==> src/rtl/ex_operand_stage.sv <==
// ID/EX operand stage: holds one decoded instruction, resolves rs1/rs2 via MEM/WB forwarding,
// stalls on load-use until the WB write arrives, and presents operands/selects under valid/ready.
module ex_operand_stage #(
  parameter int WIDTH  = 32,
  parameter int REG_AW = 5
) (
  input  logic              clk,
  input  logic              rst,
  input  logic              flush,
  input  logic              in_valid,
  output logic              in_ready,
  input  logic [WIDTH-1:0]  in_pc,
  input  logic [WIDTH-1:0]  in_imm,
  input  logic [REG_AW-1:0] in_rs1_addr,
  input  logic [REG_AW-1:0] in_rs2_addr,
  input  logic [WIDTH-1:0]  in_rs1_data,
  input  logic [WIDTH-1:0]  in_rs2_data,
  input  logic              in_use_pc,
  input  logic              in_use_imm,
  input  logic [3:0]        in_alu_op,
  input  logic [REG_AW-1:0] in_rd_addr,
  input  logic              in_rd_we,
  input  logic [REG_AW-1:0] mem_rd_addr,
  input  logic              mem_rd_we,
  input  logic              mem_is_load,
  input  logic [WIDTH-1:0]  mem_data,
  input  logic [REG_AW-1:0] wb_rd_addr,
  input  logic              wb_rd_we,
  input  logic [WIDTH-1:0]  wb_data,
  output logic              out_valid,
  input  logic              out_ready,
  output logic [WIDTH-1:0]  operand_a,
  output logic [WIDTH-1:0]  operand_b,
  output logic              alu_sel_add,
  output logic              alu_sel_sub,
  output logic              alu_sel_mul,
  output logic              alu_sel_mulh,
  output logic              alu_sel_mulhsu,
  output logic              alu_sel_mulhu,
  output logic              alu_sel_and,
  output logic              alu_sel_or,
  output logic              alu_sel_xor,
  output logic              alu_sel_sll,
  output logic              alu_sel_srl,
  output logic              alu_sel_sra,
  output logic              alu_sel_slt,
  output logic              alu_sel_sltu,
  output logic [WIDTH-1:0]  out_pc,
  output logic [REG_AW-1:0] out_rd_addr,
  output logic              out_rd_we
);
  localparam int SHW = $clog2(WIDTH);
  localparam logic [WIDTH-1:0] SH_MASK = {{(WIDTH-SHW){1'b0}}, {SHW{1'b1}}};

  typedef enum logic [1:0] {S_IDLE, S_HOLD, S_LDWAIT} state_t;

  state_t            r_state;
  logic [WIDTH-1:0]  r_pc, r_imm, r_rs1_val, r_rs2_val;
  logic [REG_AW-1:0] r_rs1_addr, r_rs2_addr, r_rd_addr;
  logic              r_rs1_pend, r_rs2_pend, r_use_pc, r_use_imm, r_rd_we, r_shift;
  logic [13:0]       r_sel;

  logic [WIDTH:0]    w_rs1_res, w_rs2_res;
  logic              w_capture, w_wb_hit1, w_wb_hit2, w_pend1_left, w_pend2_left, w_out_valid;
  logic [13:0]       w_sel_dec, w_sel_out;
  logic [WIDTH-1:0]  w_b_raw;

  // Result is {pending, value}; a load hit in MEM leaves the value to be filled by WB snoop.
  function automatic logic [WIDTH:0] resolve(
    input logic [REG_AW-1:0] addr,   input logic [WIDTH-1:0]  rf_data,
    input logic              m_we,   input logic [REG_AW-1:0] m_addr,
    input logic              m_load, input logic [WIDTH-1:0]  m_data,
    input logic              w_we,   input logic [REG_AW-1:0] w_addr,
    input logic [WIDTH-1:0]  w_data);
    if (addr == '0)                        resolve = '0;
    else if (m_we && m_addr == addr)       resolve = m_load ? {1'b1, {WIDTH{1'b0}}} : {1'b0, m_data};
    else if (w_we && w_addr == addr)       resolve = {1'b0, w_data};
    else                                   resolve = {1'b0, rf_data};
  endfunction

  assign w_rs1_res = resolve(in_rs1_addr, in_rs1_data, mem_rd_we, mem_rd_addr, mem_is_load,
                             mem_data, wb_rd_we, wb_rd_addr, wb_data);
  assign w_rs2_res = resolve(in_rs2_addr, in_rs2_data, mem_rd_we, mem_rd_addr, mem_is_load,
                             mem_data, wb_rd_we, wb_rd_addr, wb_data);

  assign in_ready     = (r_state == S_IDLE) || (r_state == S_HOLD && out_ready);
  assign w_capture    = in_valid && in_ready && !flush;
  assign w_wb_hit1    = wb_rd_we && (wb_rd_addr != '0) && (wb_rd_addr == r_rs1_addr);
  assign w_wb_hit2    = wb_rd_we && (wb_rd_addr != '0) && (wb_rd_addr == r_rs2_addr);
  assign w_pend1_left = r_rs1_pend && !w_wb_hit1;
  assign w_pend2_left = r_rs2_pend && !w_wb_hit2;
  assign w_sel_dec    = (in_alu_op < 4'd14) ? (14'd1 << in_alu_op) : 14'd0;

  always_ff @(posedge clk or posedge rst) begin
    if (rst) begin
      r_state    <= S_IDLE;
      r_pc       <= '0;
      r_imm      <= '0;
      r_rs1_val  <= '0;
      r_rs2_val  <= '0;
      r_rs1_addr <= '0;
      r_rs2_addr <= '0;
      r_rd_addr  <= '0;
      r_rs1_pend <= 1'b0;
      r_rs2_pend <= 1'b0;
      r_use_pc   <= 1'b0;
      r_use_imm  <= 1'b0;
      r_rd_we    <= 1'b0;
      r_shift    <= 1'b0;
      r_sel      <= '0;
    end else begin
      if (w_capture) begin
        r_pc       <= in_pc;
        r_imm      <= in_imm;
        r_rs1_addr <= in_rs1_addr;
        r_rs2_addr <= in_rs2_addr;
        r_rs1_val  <= w_rs1_res[WIDTH-1:0];
        r_rs2_val  <= w_rs2_res[WIDTH-1:0];
        r_rs1_pend <= w_rs1_res[WIDTH];
        r_rs2_pend <= w_rs2_res[WIDTH];
        r_use_pc   <= in_use_pc;
        r_use_imm  <= in_use_imm;
        r_rd_addr  <= in_rd_addr;
        r_rd_we    <= in_rd_we;
        r_shift    <= (in_alu_op >= 4'd9) && (in_alu_op <= 4'd11);
        r_sel      <= w_sel_dec;
      end else if (r_state != S_IDLE) begin
        if (w_wb_hit1) begin
          r_rs1_val  <= wb_data;
          r_rs1_pend <= 1'b0;
        end
        if (w_wb_hit2) begin
          r_rs2_val  <= wb_data;
          r_rs2_pend <= 1'b0;
        end
      end

      if (flush)
        r_state <= S_IDLE;
      else if (w_capture)
        r_state <= (w_rs1_res[WIDTH] || w_rs2_res[WIDTH]) ? S_LDWAIT : S_HOLD;
      else begin
        case (r_state)
          S_HOLD:   if (out_ready) r_state <= S_IDLE;
          S_LDWAIT: if (!w_pend1_left && !w_pend2_left) r_state <= S_HOLD;
          default:  r_state <= S_IDLE;
        endcase
      end
    end
  end

  assign w_out_valid = (r_state == S_HOLD);
  assign out_valid   = w_out_valid;
  assign w_sel_out   = w_out_valid ? r_sel : 14'd0;
  assign operand_a   = r_use_pc ? r_pc : r_rs1_val;
  assign w_b_raw     = r_use_imm ? r_imm : r_rs2_val;
  // Shift amount lives in the low log2(WIDTH) bits only.
  assign operand_b   = r_shift ? (w_b_raw & SH_MASK) : w_b_raw;
  assign out_pc      = r_pc;
  assign out_rd_addr = r_rd_addr;
  assign out_rd_we   = r_rd_we;

  assign {alu_sel_sltu, alu_sel_slt, alu_sel_sra, alu_sel_srl, alu_sel_sll, alu_sel_xor,
          alu_sel_or, alu_sel_and, alu_sel_mulhu, alu_sel_mulhsu, alu_sel_mulh, alu_sel_mul,
          alu_sel_sub, alu_sel_add} = w_sel_out;
endmodule

==> config.mk <==
export PLATFORM = ihp-sg13g2
export DESIGN_NAME = ex_operand_stage
export DESIGN_NICKNAME = d
export VERILOG_FILES = /design/src/rtl/ex_operand_stage.sv
export SDC_FILE = /design/constraint.sdc
export NUM_CORES = 1
export LEC_CHECK = 0
export ABC_CLOCK_PERIOD_IN_PS = 6300
export BUFFER_PORTS_ARGS = -buffer_cell sg13g2_buf_2
export CORE_MARGIN = 20
export CORE_UTILIZATION = 58
export DETAILED_ROUTE_END_ITERATION = 6
export PLACE_DENSITY = 0.89
export SLEW_MARGIN = 30
export SYNTH_ARGS = -nofsm -noshare
export SYNTH_HDL_FRONTEND = slang
export SYNTH_SLANG_ARGS = --single-unit
export TNS_END_PERCENT = 5
==> constraint.sdc <==
create_clock -name clk -period 6.3 [get_ports clk]
set_input_delay 0.63 -clock clk [delete_from_list [all_inputs] [get_ports clk]]
set_output_delay 0.63 -clock clk [all_outputs]
set_load 0.1 [all_outputs]
==> ihp-sg13g2_excerpts/config.mk <==
# Some lines of ihp-sg13g2/config.mk
# A value set with ?= is a default, which the design's own settings replace.
export DONT_USE_CELLS += \
sg13g2_lgcp_1 \
sg13g2_sighold \
sg13g2_slgcp_1 \
sg13g2_dfrbp_2
export MIN_ROUTING_LAYER    ?= Metal2
export MAX_ROUTING_LAYER    ?= Metal5
==> ihp-sg13g2_excerpts/tech.lef <==
# Some lines of ihp-sg13g2/lef/sg13g2_tech.lef
LAYER Metal2
  TYPE ROUTING ;
  DIRECTION VERTICAL ;
  PITCH 0.48 ;
  WIDTH 0.20 ;
END Metal2
LAYER Metal3
  TYPE ROUTING ;
  DIRECTION HORIZONTAL ;
  PITCH 0.42 ;
  WIDTH 0.20 ;
END Metal3
LAYER Metal4
  TYPE ROUTING ;
  DIRECTION VERTICAL ;
  PITCH 0.48 ;
  WIDTH 0.20 ;
END Metal4
LAYER Metal5
  TYPE ROUTING ;
  DIRECTION HORIZONTAL ;
  PITCH 0.42 ;
  WIDTH 0.20 ;
END Metal5
# Some lines of ihp-sg13g2/lef/sg13g2_stdcell.lef
SITE CoreSite
  CLASS CORE ;
  SIZE 0.48 BY 3.78 ;
END CoreSite
==> ihp-sg13g2_excerpts/setRC.tcl <==
# Some lines of ihp-sg13g2/setRC.tcl
# kohm/um and pF/um, for estimates until the routed wires are extracted.
set_layer_rc -layer Metal2 -resistance 2.53519E-03 -capacitance 1.69121E-04
set_layer_rc -layer Metal3 -resistance 1.54329E-03 -capacitance 1.82832E-04
set_layer_rc -layer Metal4 -resistance 6.31424E-04 -capacitance 1.66454E-04
set_layer_rc -layer Metal5 -resistance 6.84051E-04 -capacitance 8.57431E-05
set_wire_rc -signal -resistance 2.07259E-03 -capacitance 1.73072E-04
set_wire_rc -clock -resistance 2.48603E-03 -capacitance 1.44812E-04
==> ihp-sg13g2_excerpts/cells.lib <==
/* An excerpt, not the whole library; the values are those that the flow read. Cells: for some kinds
   of gate, the type with the most total area after synthesis. Some cells of the worst setup path
   after synthesis are included. Delay tables are given for some arcs of that path, cut to the rows
   and columns near its slews and loads. The other tables are samples, cut to their first index
   points. Other cells, attributes and tables are omitted. */
/* ihp-sg13g2/lib/sg13g2_stdcell_typ_1p20V_25C.lib */
library (sg13g2_stdcell_typ_1p20V_25C) {
  delay_model : table_lookup;
  capacitive_load_unit (1,pf);
  leakage_power_unit : "1pW";
  time_unit : "1ns";
  voltage_unit : "1V";
  input_threshold_pct_fall : 50;
  input_threshold_pct_rise : 50;
  nom_temperature : 25;
  nom_voltage : 1.2;
  output_threshold_pct_fall : 50;
  output_threshold_pct_rise : 50;
  slew_lower_threshold_pct_fall : 20;
  slew_lower_threshold_pct_rise : 20;
  slew_upper_threshold_pct_fall : 80;
  slew_upper_threshold_pct_rise : 80;
  operating_conditions (sg13g2_stdcell_typ_1p20V_25C) {
    process : 1;
    temperature : 25;
    voltage : 1.2;
  }
  power_lut_template (POWER_7x7ds1) {
    variable_1 : input_transition_time;
    variable_2 : total_output_net_capacitance;
  }
  lu_table_template (TIMING_DELAY_7x7ds1) {
    variable_1 : input_net_transition;
    variable_2 : total_output_net_capacitance;
  }
  power_lut_template (passive_POWER_7x1ds1) {
    variable_1 : input_transition_time;
  }
  cell (sg13g2_buf_8) {
    area : 23.5872;
    cell_leakage_power : 692.69;
    pin (X) {
      direction : "output";
      function : "A";
    }
    pin (A) {
      direction : "input";
      capacitance : 0.00856578;
    }
  }
  cell (sg13g2_dfrbpq_1) {
    area : 48.9888;
    cell_leakage_power : 510.516;
    pin (Q) {
      direction : "output";
      function : "IQ";
    }
    pin (CLK) {
      direction : "input";
      capacitance : 0.00276968;
      internal_power () {
        rise_power (passive_POWER_7x1ds1) {
          index_1 ("0.0186, 0.0966, 0.174");
          values ( \
            "0.0110468, 0.0106605, 0.0106869" \
          );
        }
      }
    }
    pin (D) {
      direction : "input";
      capacitance : 0.00141962;
    }
    pin (RESET_B) {
      direction : "input";
      capacitance : 0.00508666;
    }
    ff (IQ,IQN) {
      clear : "RESET_B'";
      clocked_on : "CLK";
      next_state : "D";
    }
  }
  cell (sg13g2_mux2_1) {
    area : 18.144;
    cell_leakage_power : 246.339;
    pin (X) {
      direction : "output";
      function : "(!S*A0)+(S*A1)";
      internal_power () {
        related_pin : "S";
        rise_power (POWER_7x7ds1) {
          index_1 ("0.0186, 0.0966, 0.174");
          index_2 ("0.001, 0.0234");
          values ( \
            "0.00907677, 0.00945737", \
            "0.00898543, 0.00934673", \
            "0.00895423, 0.00924473" \
          );
        }
      }
    }
    pin (A0) {
      direction : "input";
      capacitance : 0.00278055;
    }
    pin (A1) {
      direction : "input";
      capacitance : 0.00288461;
    }
    pin (S) {
      direction : "input";
      capacitance : 0.00505031;
    }
  }
  cell (sg13g2_nand2_1) {
    area : 7.2576;
    cell_leakage_power : 81.2456;
    pin (Y) {
      direction : "output";
      function : "!(A*B)";
    }
    pin (A) {
      direction : "input";
      capacitance : 0.00288593;
    }
    pin (B) {
      direction : "input";
      capacitance : 0.00297812;
    }
  }
  cell (sg13g2_nor2_1) {
    area : 7.2576;
    pin (Y) {
      direction : "output";
      function : "!(A+B)";
      timing () {
        related_pin : "B";
        timing_sense : negative_unate;
        timing_type : combinational;
        cell_rise (TIMING_DELAY_7x7ds1) {
          index_1 ("0.0186, 0.0966");
          index_2 ("0.039, 0.0648, 0.108");
          values ( \
            "0.257977, 0.406183, 0.654438", \
            "0.293381, 0.442158, 0.690831" \
          );
        }
      }
    }
    pin (A) {
      direction : "input";
      capacitance : 0.00304068;
    }
    pin (B) {
      direction : "input";
      capacitance : 0.00291906;
    }
  }
  cell (sg13g2_nor2b_1) {
    area : 9.072;
    pin (Y) {
      direction : "output";
      function : "!(A+!B_N)";
      timing () {
        related_pin : "A";
        timing_sense : negative_unate;
        timing_type : combinational;
        cell_fall (TIMING_DELAY_7x7ds1) {
          index_1 ("0.0186, 0.0966");
          index_2 ("0.001, 0.0234");
          values ( \
            "0.0218649, 0.0737125", \
            "0.0430792, 0.119788" \
          );
        }
      }
    }
    pin (A) {
      direction : "input";
      capacitance : 0.00292348;
    }
    pin (B_N) {
      direction : "input";
      capacitance : 0.00226593;
    }
  }
  cell (sg13g2_o21ai_1) {
    area : 9.072;
    cell_leakage_power : 126.64;
    pin (Y) {
      direction : "output";
      function : "!((A1+A2)*B1)";
    }
    pin (A1) {
      direction : "input";
      capacitance : 0.00337155;
    }
    pin (A2) {
      direction : "input";
      capacitance : 0.0033406;
    }
    pin (B1) {
      direction : "input";
      capacitance : 0.00320963;
    }
  }
}
# Word-level counts from Yosys, hierarchy flattened
# Cells that the tools add are included.
[op_classes]
n_addsub = 0
n_mul = 0
div = 0
magnitude_cmp = 3
eq_ne = 10
n_shift = 1
n_mux = 30
bitwise_logic = 0
reduce_logical = 32
[op_table]
columns = ["op", "count"]
rows = [
  ["$mux 32", 11],
  ["$mux 33", 5],
  ["$eq 5x5->1", 6],
  ["$mux 14", 2],
  ["$logic_and 1x1->1", 14],
  ["$shl 1x4->14 const A", 1],
  ["$logic_not 5->1", 2],
  ["$mux 2", 5],
  ["$ne 4x4->1 const B", 2],
  ["$reduce_bool 2->1", 4],
  ["$mux 1", 6],
  ["$reduce_and 2->1", 3],
  ["$logic_not 1->1", 5],
  ["$reduce_bool 5->1", 1],
  ["$ge 4x4->1 const B", 1],
  ["$le 4x4->1 const B", 1],
  ["$lt 4x4->1 const B", 1],
  ["$pmux 2 s2", 1],
  ["$eq 2x1->1 const B", 1],
  ["$eq 2x2->1 const B", 1],
  ["$logic_not 2->1", 1],
  ["$logic_or 1x1->1", 2],
]
[word_totals]
ff_bits = 165
latchBits = 0
mem_bits_rw = 0
mem_bits_ro = 0
in_bits = 232
output_inout_bits = 118
word_cells = 91
mem_count = 0

# Depth between registers and ports, before layout
[logic_depth]
ltp_word = 11
mapped_depth = 9
ltp_nobuf = 5

# Worst setup path before layout
# OpenSTA, ideal clock, no wires.
[synth_path]
kind = "input port to output port"
startpoint = "in out_ready"
endpoint = "out in_ready"
arrival_ns = 1.280
required_time_ns = 5.670
setup_slack_ns = 4.390
path_stages = 2
path_buffers = 0
path_cell_list = "nor2b_1 -> nor2_1"
[synth_via]
elab_chain_cells = 2
[synth_lines]
columns = ["element", "line_no", "rtl"]
rows = [
  ["start: declaration", "31", "input logic out_ready,"],
  ["$logic_and 1x1->1", "86", "assign in_ready = (r_state == S_IDLE) || (r_state == S_HOLD && out_ready);"],
  ["$logic_or 1x1->1", "86", ""],
  ["end: declaration", "11", "output logic in_ready,"],
]
# No other way between the ends.

# Worst setup path after layout
[layout_path]
startpoint = "reg r_use_pc"
endpoint = "out operand_a[28]"
[layout_via]
elab_chain_cells = 1
[layout_lines]
columns = ["element", "line_no", "rtl"]
rows = [
  ["start: declaration", "60", "logic r_rs1_pend, r_rs2_pend, r_use_pc, r_use_imm, r_rd_we, r_shift;"],
  ["start signal: assignment", "121", "r_use_pc <= in_use_pc;"],
  ["$mux 32", "155", "assign operand_a = r_use_pc ? r_pc : r_rs1_val;"],
  ["end: declaration", "32", "output logic [WIDTH-1:0] operand_a,"],
]
# No other way between the ends.

# Cells and area after synthesis, for the excerpt's cell types
[synth_cell_usage]
columns = ["lib_cell", "count", "total_area_um2"]
rows = [
  ["dfrbpq_1", 165, 8083.2],
  ["mux2_1", 128, 2322.4],
  ["o21ai_1", 133, 1206.6],
  ["nand2_1", 162, 1175.7],
  ["buf_8", 37, 872.7],
  ["nor2_1", 62, 450.0],
  ["nor2b_1", 5, 45.4],
  ["other types (25)", 488, 5388.7],
  ["all cells", 1180, 19544.6],
]

# Slew, load and delay along the worst setup path after synthesis
# OpenSTA, ideal clock, no wires.
[synth_launch]
kind = "input port to output port"
port_arrival_ns = 0.6300
[synth_path_arcs]
columns = ["lib_cell", "pins", "edge_in_out", "input_transition_ns", "fanout", "load_pF", "arc_delay_ns"]
rows = [
  ["nor2b_1", "A to Y", "rise to fall", 0.0000, 3, 0.0084, 0.0319],
  ["nor2_1", "B to Y", "fall to rise", 0.0402, 1, 0.1000, 0.6185],
]
[synth_path_end]
arrival_ns = 1.2804
required_time_ns = 5.6700
setup_slack_ns = 4.3896

==> flow_metrics.env <==
export IMPL_status="finished with violations"
export IMPL_violations="fanout limit"
export IMPL_area_delta_synth_final_pct=19.8
export IMPL_clockBufferDepth=3
export IMPL_dieArea_um2=50000
export IMPL_grt_pass1_vias=10500
export IMPL_grt_pass1_wl_mm=83.3
export IMPL_finalCritPeriodShare_pct=46.0
export IMPL_clk_latency_ps=380
export IMPL_syn_inst=1180
export IMPL_fin_nets=1843
export IMPL_first_pass_iters=5
export IMPL_r2r_end="r_rs2_val[4]$_DFFE_PP0P_"
export IMPL_cap_violations=0
export IMPL_port_buffers=349
export IMPL_placed_area_um2=21900
export IMPL_drc_errors=0
export IMPL_cpMostUsedCell="buf_1"
export IMPL_avgSynthCellArea_um2=16.6
export IMPL_rows=47
export IMPL_p_total_mw=4.21
export IMPL_numCtsBuffers=49
export IMPL_min_path_cells=2
export IMPL_netlist_area_leader_share_pct=41.4
export IMPL_drv_fanout=1
export IMPL_cp_end_kind="output pin"
export IMPL_p_leak_nw=758
export IMPL_place_gp_congestion=0.614
export IMPL_htree_num_levels=5
export IMPL_synth_nets=1412
export IMPL_ios=350
export IMPL_cts_sinks=165
export IMPL_synth_main_ff_cell="dfrbpq_1"
export IMPL_synth_area_um2=19500
export IMPL_drive_gt1_share_pct=25.3
export IMPL_crit_buf_inv=8
export IMPL_fin_worst_skew_ps=15.8
export IMPL_ir_drop_uv=3230
export IMPL_cts_setup_buffers=0
export IMPL_ant_nets=0
export IMPL_core_um2=32600
export IMPL_postCtsHoldBufs=0
export IMPL_routed_via_density=6.74
export IMPL_dr_wl_metal4_mm=4.94
export IMPL_fin_util_pct=71.9
export IMPL_grt_usage_pct=14.7
export IMPL_hp_class="flip-flop to flip-flop"
export IMPL_powerDensity_nw_per_um2=180
export IMPL_min_period_ps=2900
export IMPL_routed_wl_mm=57.4
export IMPL_hpwl_mm=46.1
export IMPL_ys_seq_area_share_pct=41.4
export IMPL_finalHoldViolCount=0
export IMPL_drv_slew=0
export IMPL_slowest_stage="buf_1"
export IMPL_antenna_cells=0
export IMPL_yosysUniqueCellTypes=32
export IMPL_drtIter0Drc=986
export IMPL_critPathKind="flip-flop to output pin"
export IMPL_antenna_found_initial=0
export IMPL_nWellTaps=0
export IMPL_reg2reg_depth=8
export IMPL_die_w_um=224
export IMPL_die_y_um=224
export IMPL_cp_required_ps=5670
export IMPL_path_cells="buf_1 -> buf_1 -> buf_1 -> buf_1 -> buf_1 -> buf_1 -> buf_1 -> nand2_1 -> o21ai_1 -> buf_2"
export IMPL_timing_final_ws_setup_ps=3400
export IMPL_wl_per_cell_um=35.6
export IMPL_wl_metal3_mm=24.5
export IMPL_grt_overflow=0
export IMPL_arrival_ps=2270
export IMPL_cts_tree="done"
export IMPL_crit_path_max_fanout=8
export IMPL_setup_tns_ps=0
export IMPL_max_clock_freq_mhz=345
export IMPL_synth_area_leaders="dfrbpq_1 41%, mux2_1 12%, o21ai_1 6.2%, nand2_1 6.0%, buf_8 4.5%"
export IMPL_slew_headroom_pct=79.2
export IMPL_worst_pin_slew_ps=521
export IMPL_post_synth_top_area_cell="dfrbpq_1"
export IMPL_initial_core_util_pct=60.0
export IMPL_synth_seq_cells=165
export IMPL_place_ws_ps=3550
export IMPL_rsz0062_at_grt="no"
export IMPL_setup_viol=0
export IMPL_grt_max_degree=17
export IMPL_critical_path_startpoint_type="flip-flop"
export IMPL_fin_area_um2=23400
export IMPL_yosysWarnings=1
export IMPL_cp_slowest_stage_delay_ps=260
export IMPL_critical_path_top_delay_family="buffers and inverters"
export IMPL_cts_resized=0
export IMPL_r2r_start="r_rs2_addr[4]$_DFFE_PP0P_"
export IMPL_num_vias=10900
export IMPL_r2r_slack_ps=4160
export IMPL_clock_root_buffer="buf_8"
export IMPL_clk_pin_slew_ps=30
export IMPL_min_to="r_shift$_DFFE_PP0P_"
export IMPL_min_from="r_shift$_DFFE_PP0P_"
export IMPL_wl_metal2_mm=27.8
[layout make-up]
cell class                      count  area, um^2
Inverter                           89         484
Multi-Input combinational cell    815        9130
Clock inverter                      5        27.2
Sequential cell                   165        8080
Timing Repair Buffer              491        4200
Clock buffer                       49        1500
Fill cell                        1450        9150
[stage by stage]
step,instances,hold WS (ps)
floorplan,1180,273
global placement,1560,271
detailed placement,1560,286
CTS,1614,294
global route,1614,306
finish,1614,292
[flip-flops by register name (all words and copies together), names as in the netlist, 2 cells and up]
signal	count
r_sel	14
r_rs2_addr	5
r_rs2_val	32
out_pc	32
r_rs1_val	32
r_rs1_addr	5
r_imm	32
r_state	2
out_rd_addr	5
[where the power goes]
part	switching [mW]	total, mW	internal (mW)
sequential	0.0813	1.74	1.66
combinational	0.990	1.35	0.357
clock	0.370	1.13	0.756
[worst max path at each step]
stage,start,to,slack (ps),cells past startpoint
floorplan,rst,out_pc[0]$_DFFE_PP0P_,2660,1
global placement,wb_rd_addr[4],r_rs2_val[31]$_DFFE_PP0P_,3660,10
detailed placement,wb_rd_addr[4],r_rs2_val[31]$_DFFE_PP0P_,3550,10
CTS,r_use_pc$_DFFE_PP0P_,operand_a[28],3400,10
global route,r_use_pc$_DFFE_PP0P_,operand_a[28],3180,10
finish,r_use_pc$_DFFE_PP0P_,operand_a[28],3400,10
[cells by family (layout without fill, tap and decap cells)]
| family | Yosys count | after routing | synth area share, % |
|---|---|---|---|
| and+or+nand+nor | 348 | 348 | 14.9 |
| AOI/OAI and AO/OA | 301 | 301 | 16.9 |
| buffers and inverters | 200 | 634 | 11.9 |
| DFF | 165 | 165 | 41.4 |
| muxes | 134 | 134 | 12.5 |
| xor gates and xnor gates | 32 | 32 | 2.38 |
[routing by layer]
layer,share of wire (%),track usage [%],up-vias
Metal5,0.37,0,-
Metal4,8.6,1.69,20
Metal2,48,37.1,5121
Metal3,43,22.0,658
Metal1,-,-,5084
[Yosys cell counts (16+ instances only)]
library cell  count
dfrbpq_1        165
nand2_1         162
o21ai_1         133
mux2_1          128
inv_1            89
a21o_1           66
nor2_1           62
a221oi_1         59
buf_1            44
a21oi_1          38
buf_8            37
nand2b_1         32
nand4_1          29
xor2_1           22
nand3_1          19
buf_2            16
[cells in the final DEF, fill, tap and decap left out]
cell type,count
buf_2,349
dfrbpq_1,165
nand2_1,162
buf_1,142
o21ai_1,133
mux2_1,128
inv_1,94
a21o_1,66
nor2_1,62
a221oi_1,59
a21oi_1,38
buf_8,33
nand2b_1,32
nand4_1,29
xor2_1,22
nand3_1,19
buf_16,16
xnor2_1,10
and3_1,10
nor4_1,8
or2_1,6
mux2_2,6
nor2b_1,5
and2_1,4
nor4_2,3
nor3_1,3
a22oi_1,3
nand3b_1,2
and4_1,2
a21o_2,2
or3_1,1
[worst register-to-register path: cells and delay by family (launching register included)]
kind	cells	stage delay (ps)
flops	1	210
compound gates	3	680
buf+inv	3	760
mux	1	220
simple gates	1	140
(Power assumes the default switching activity.)
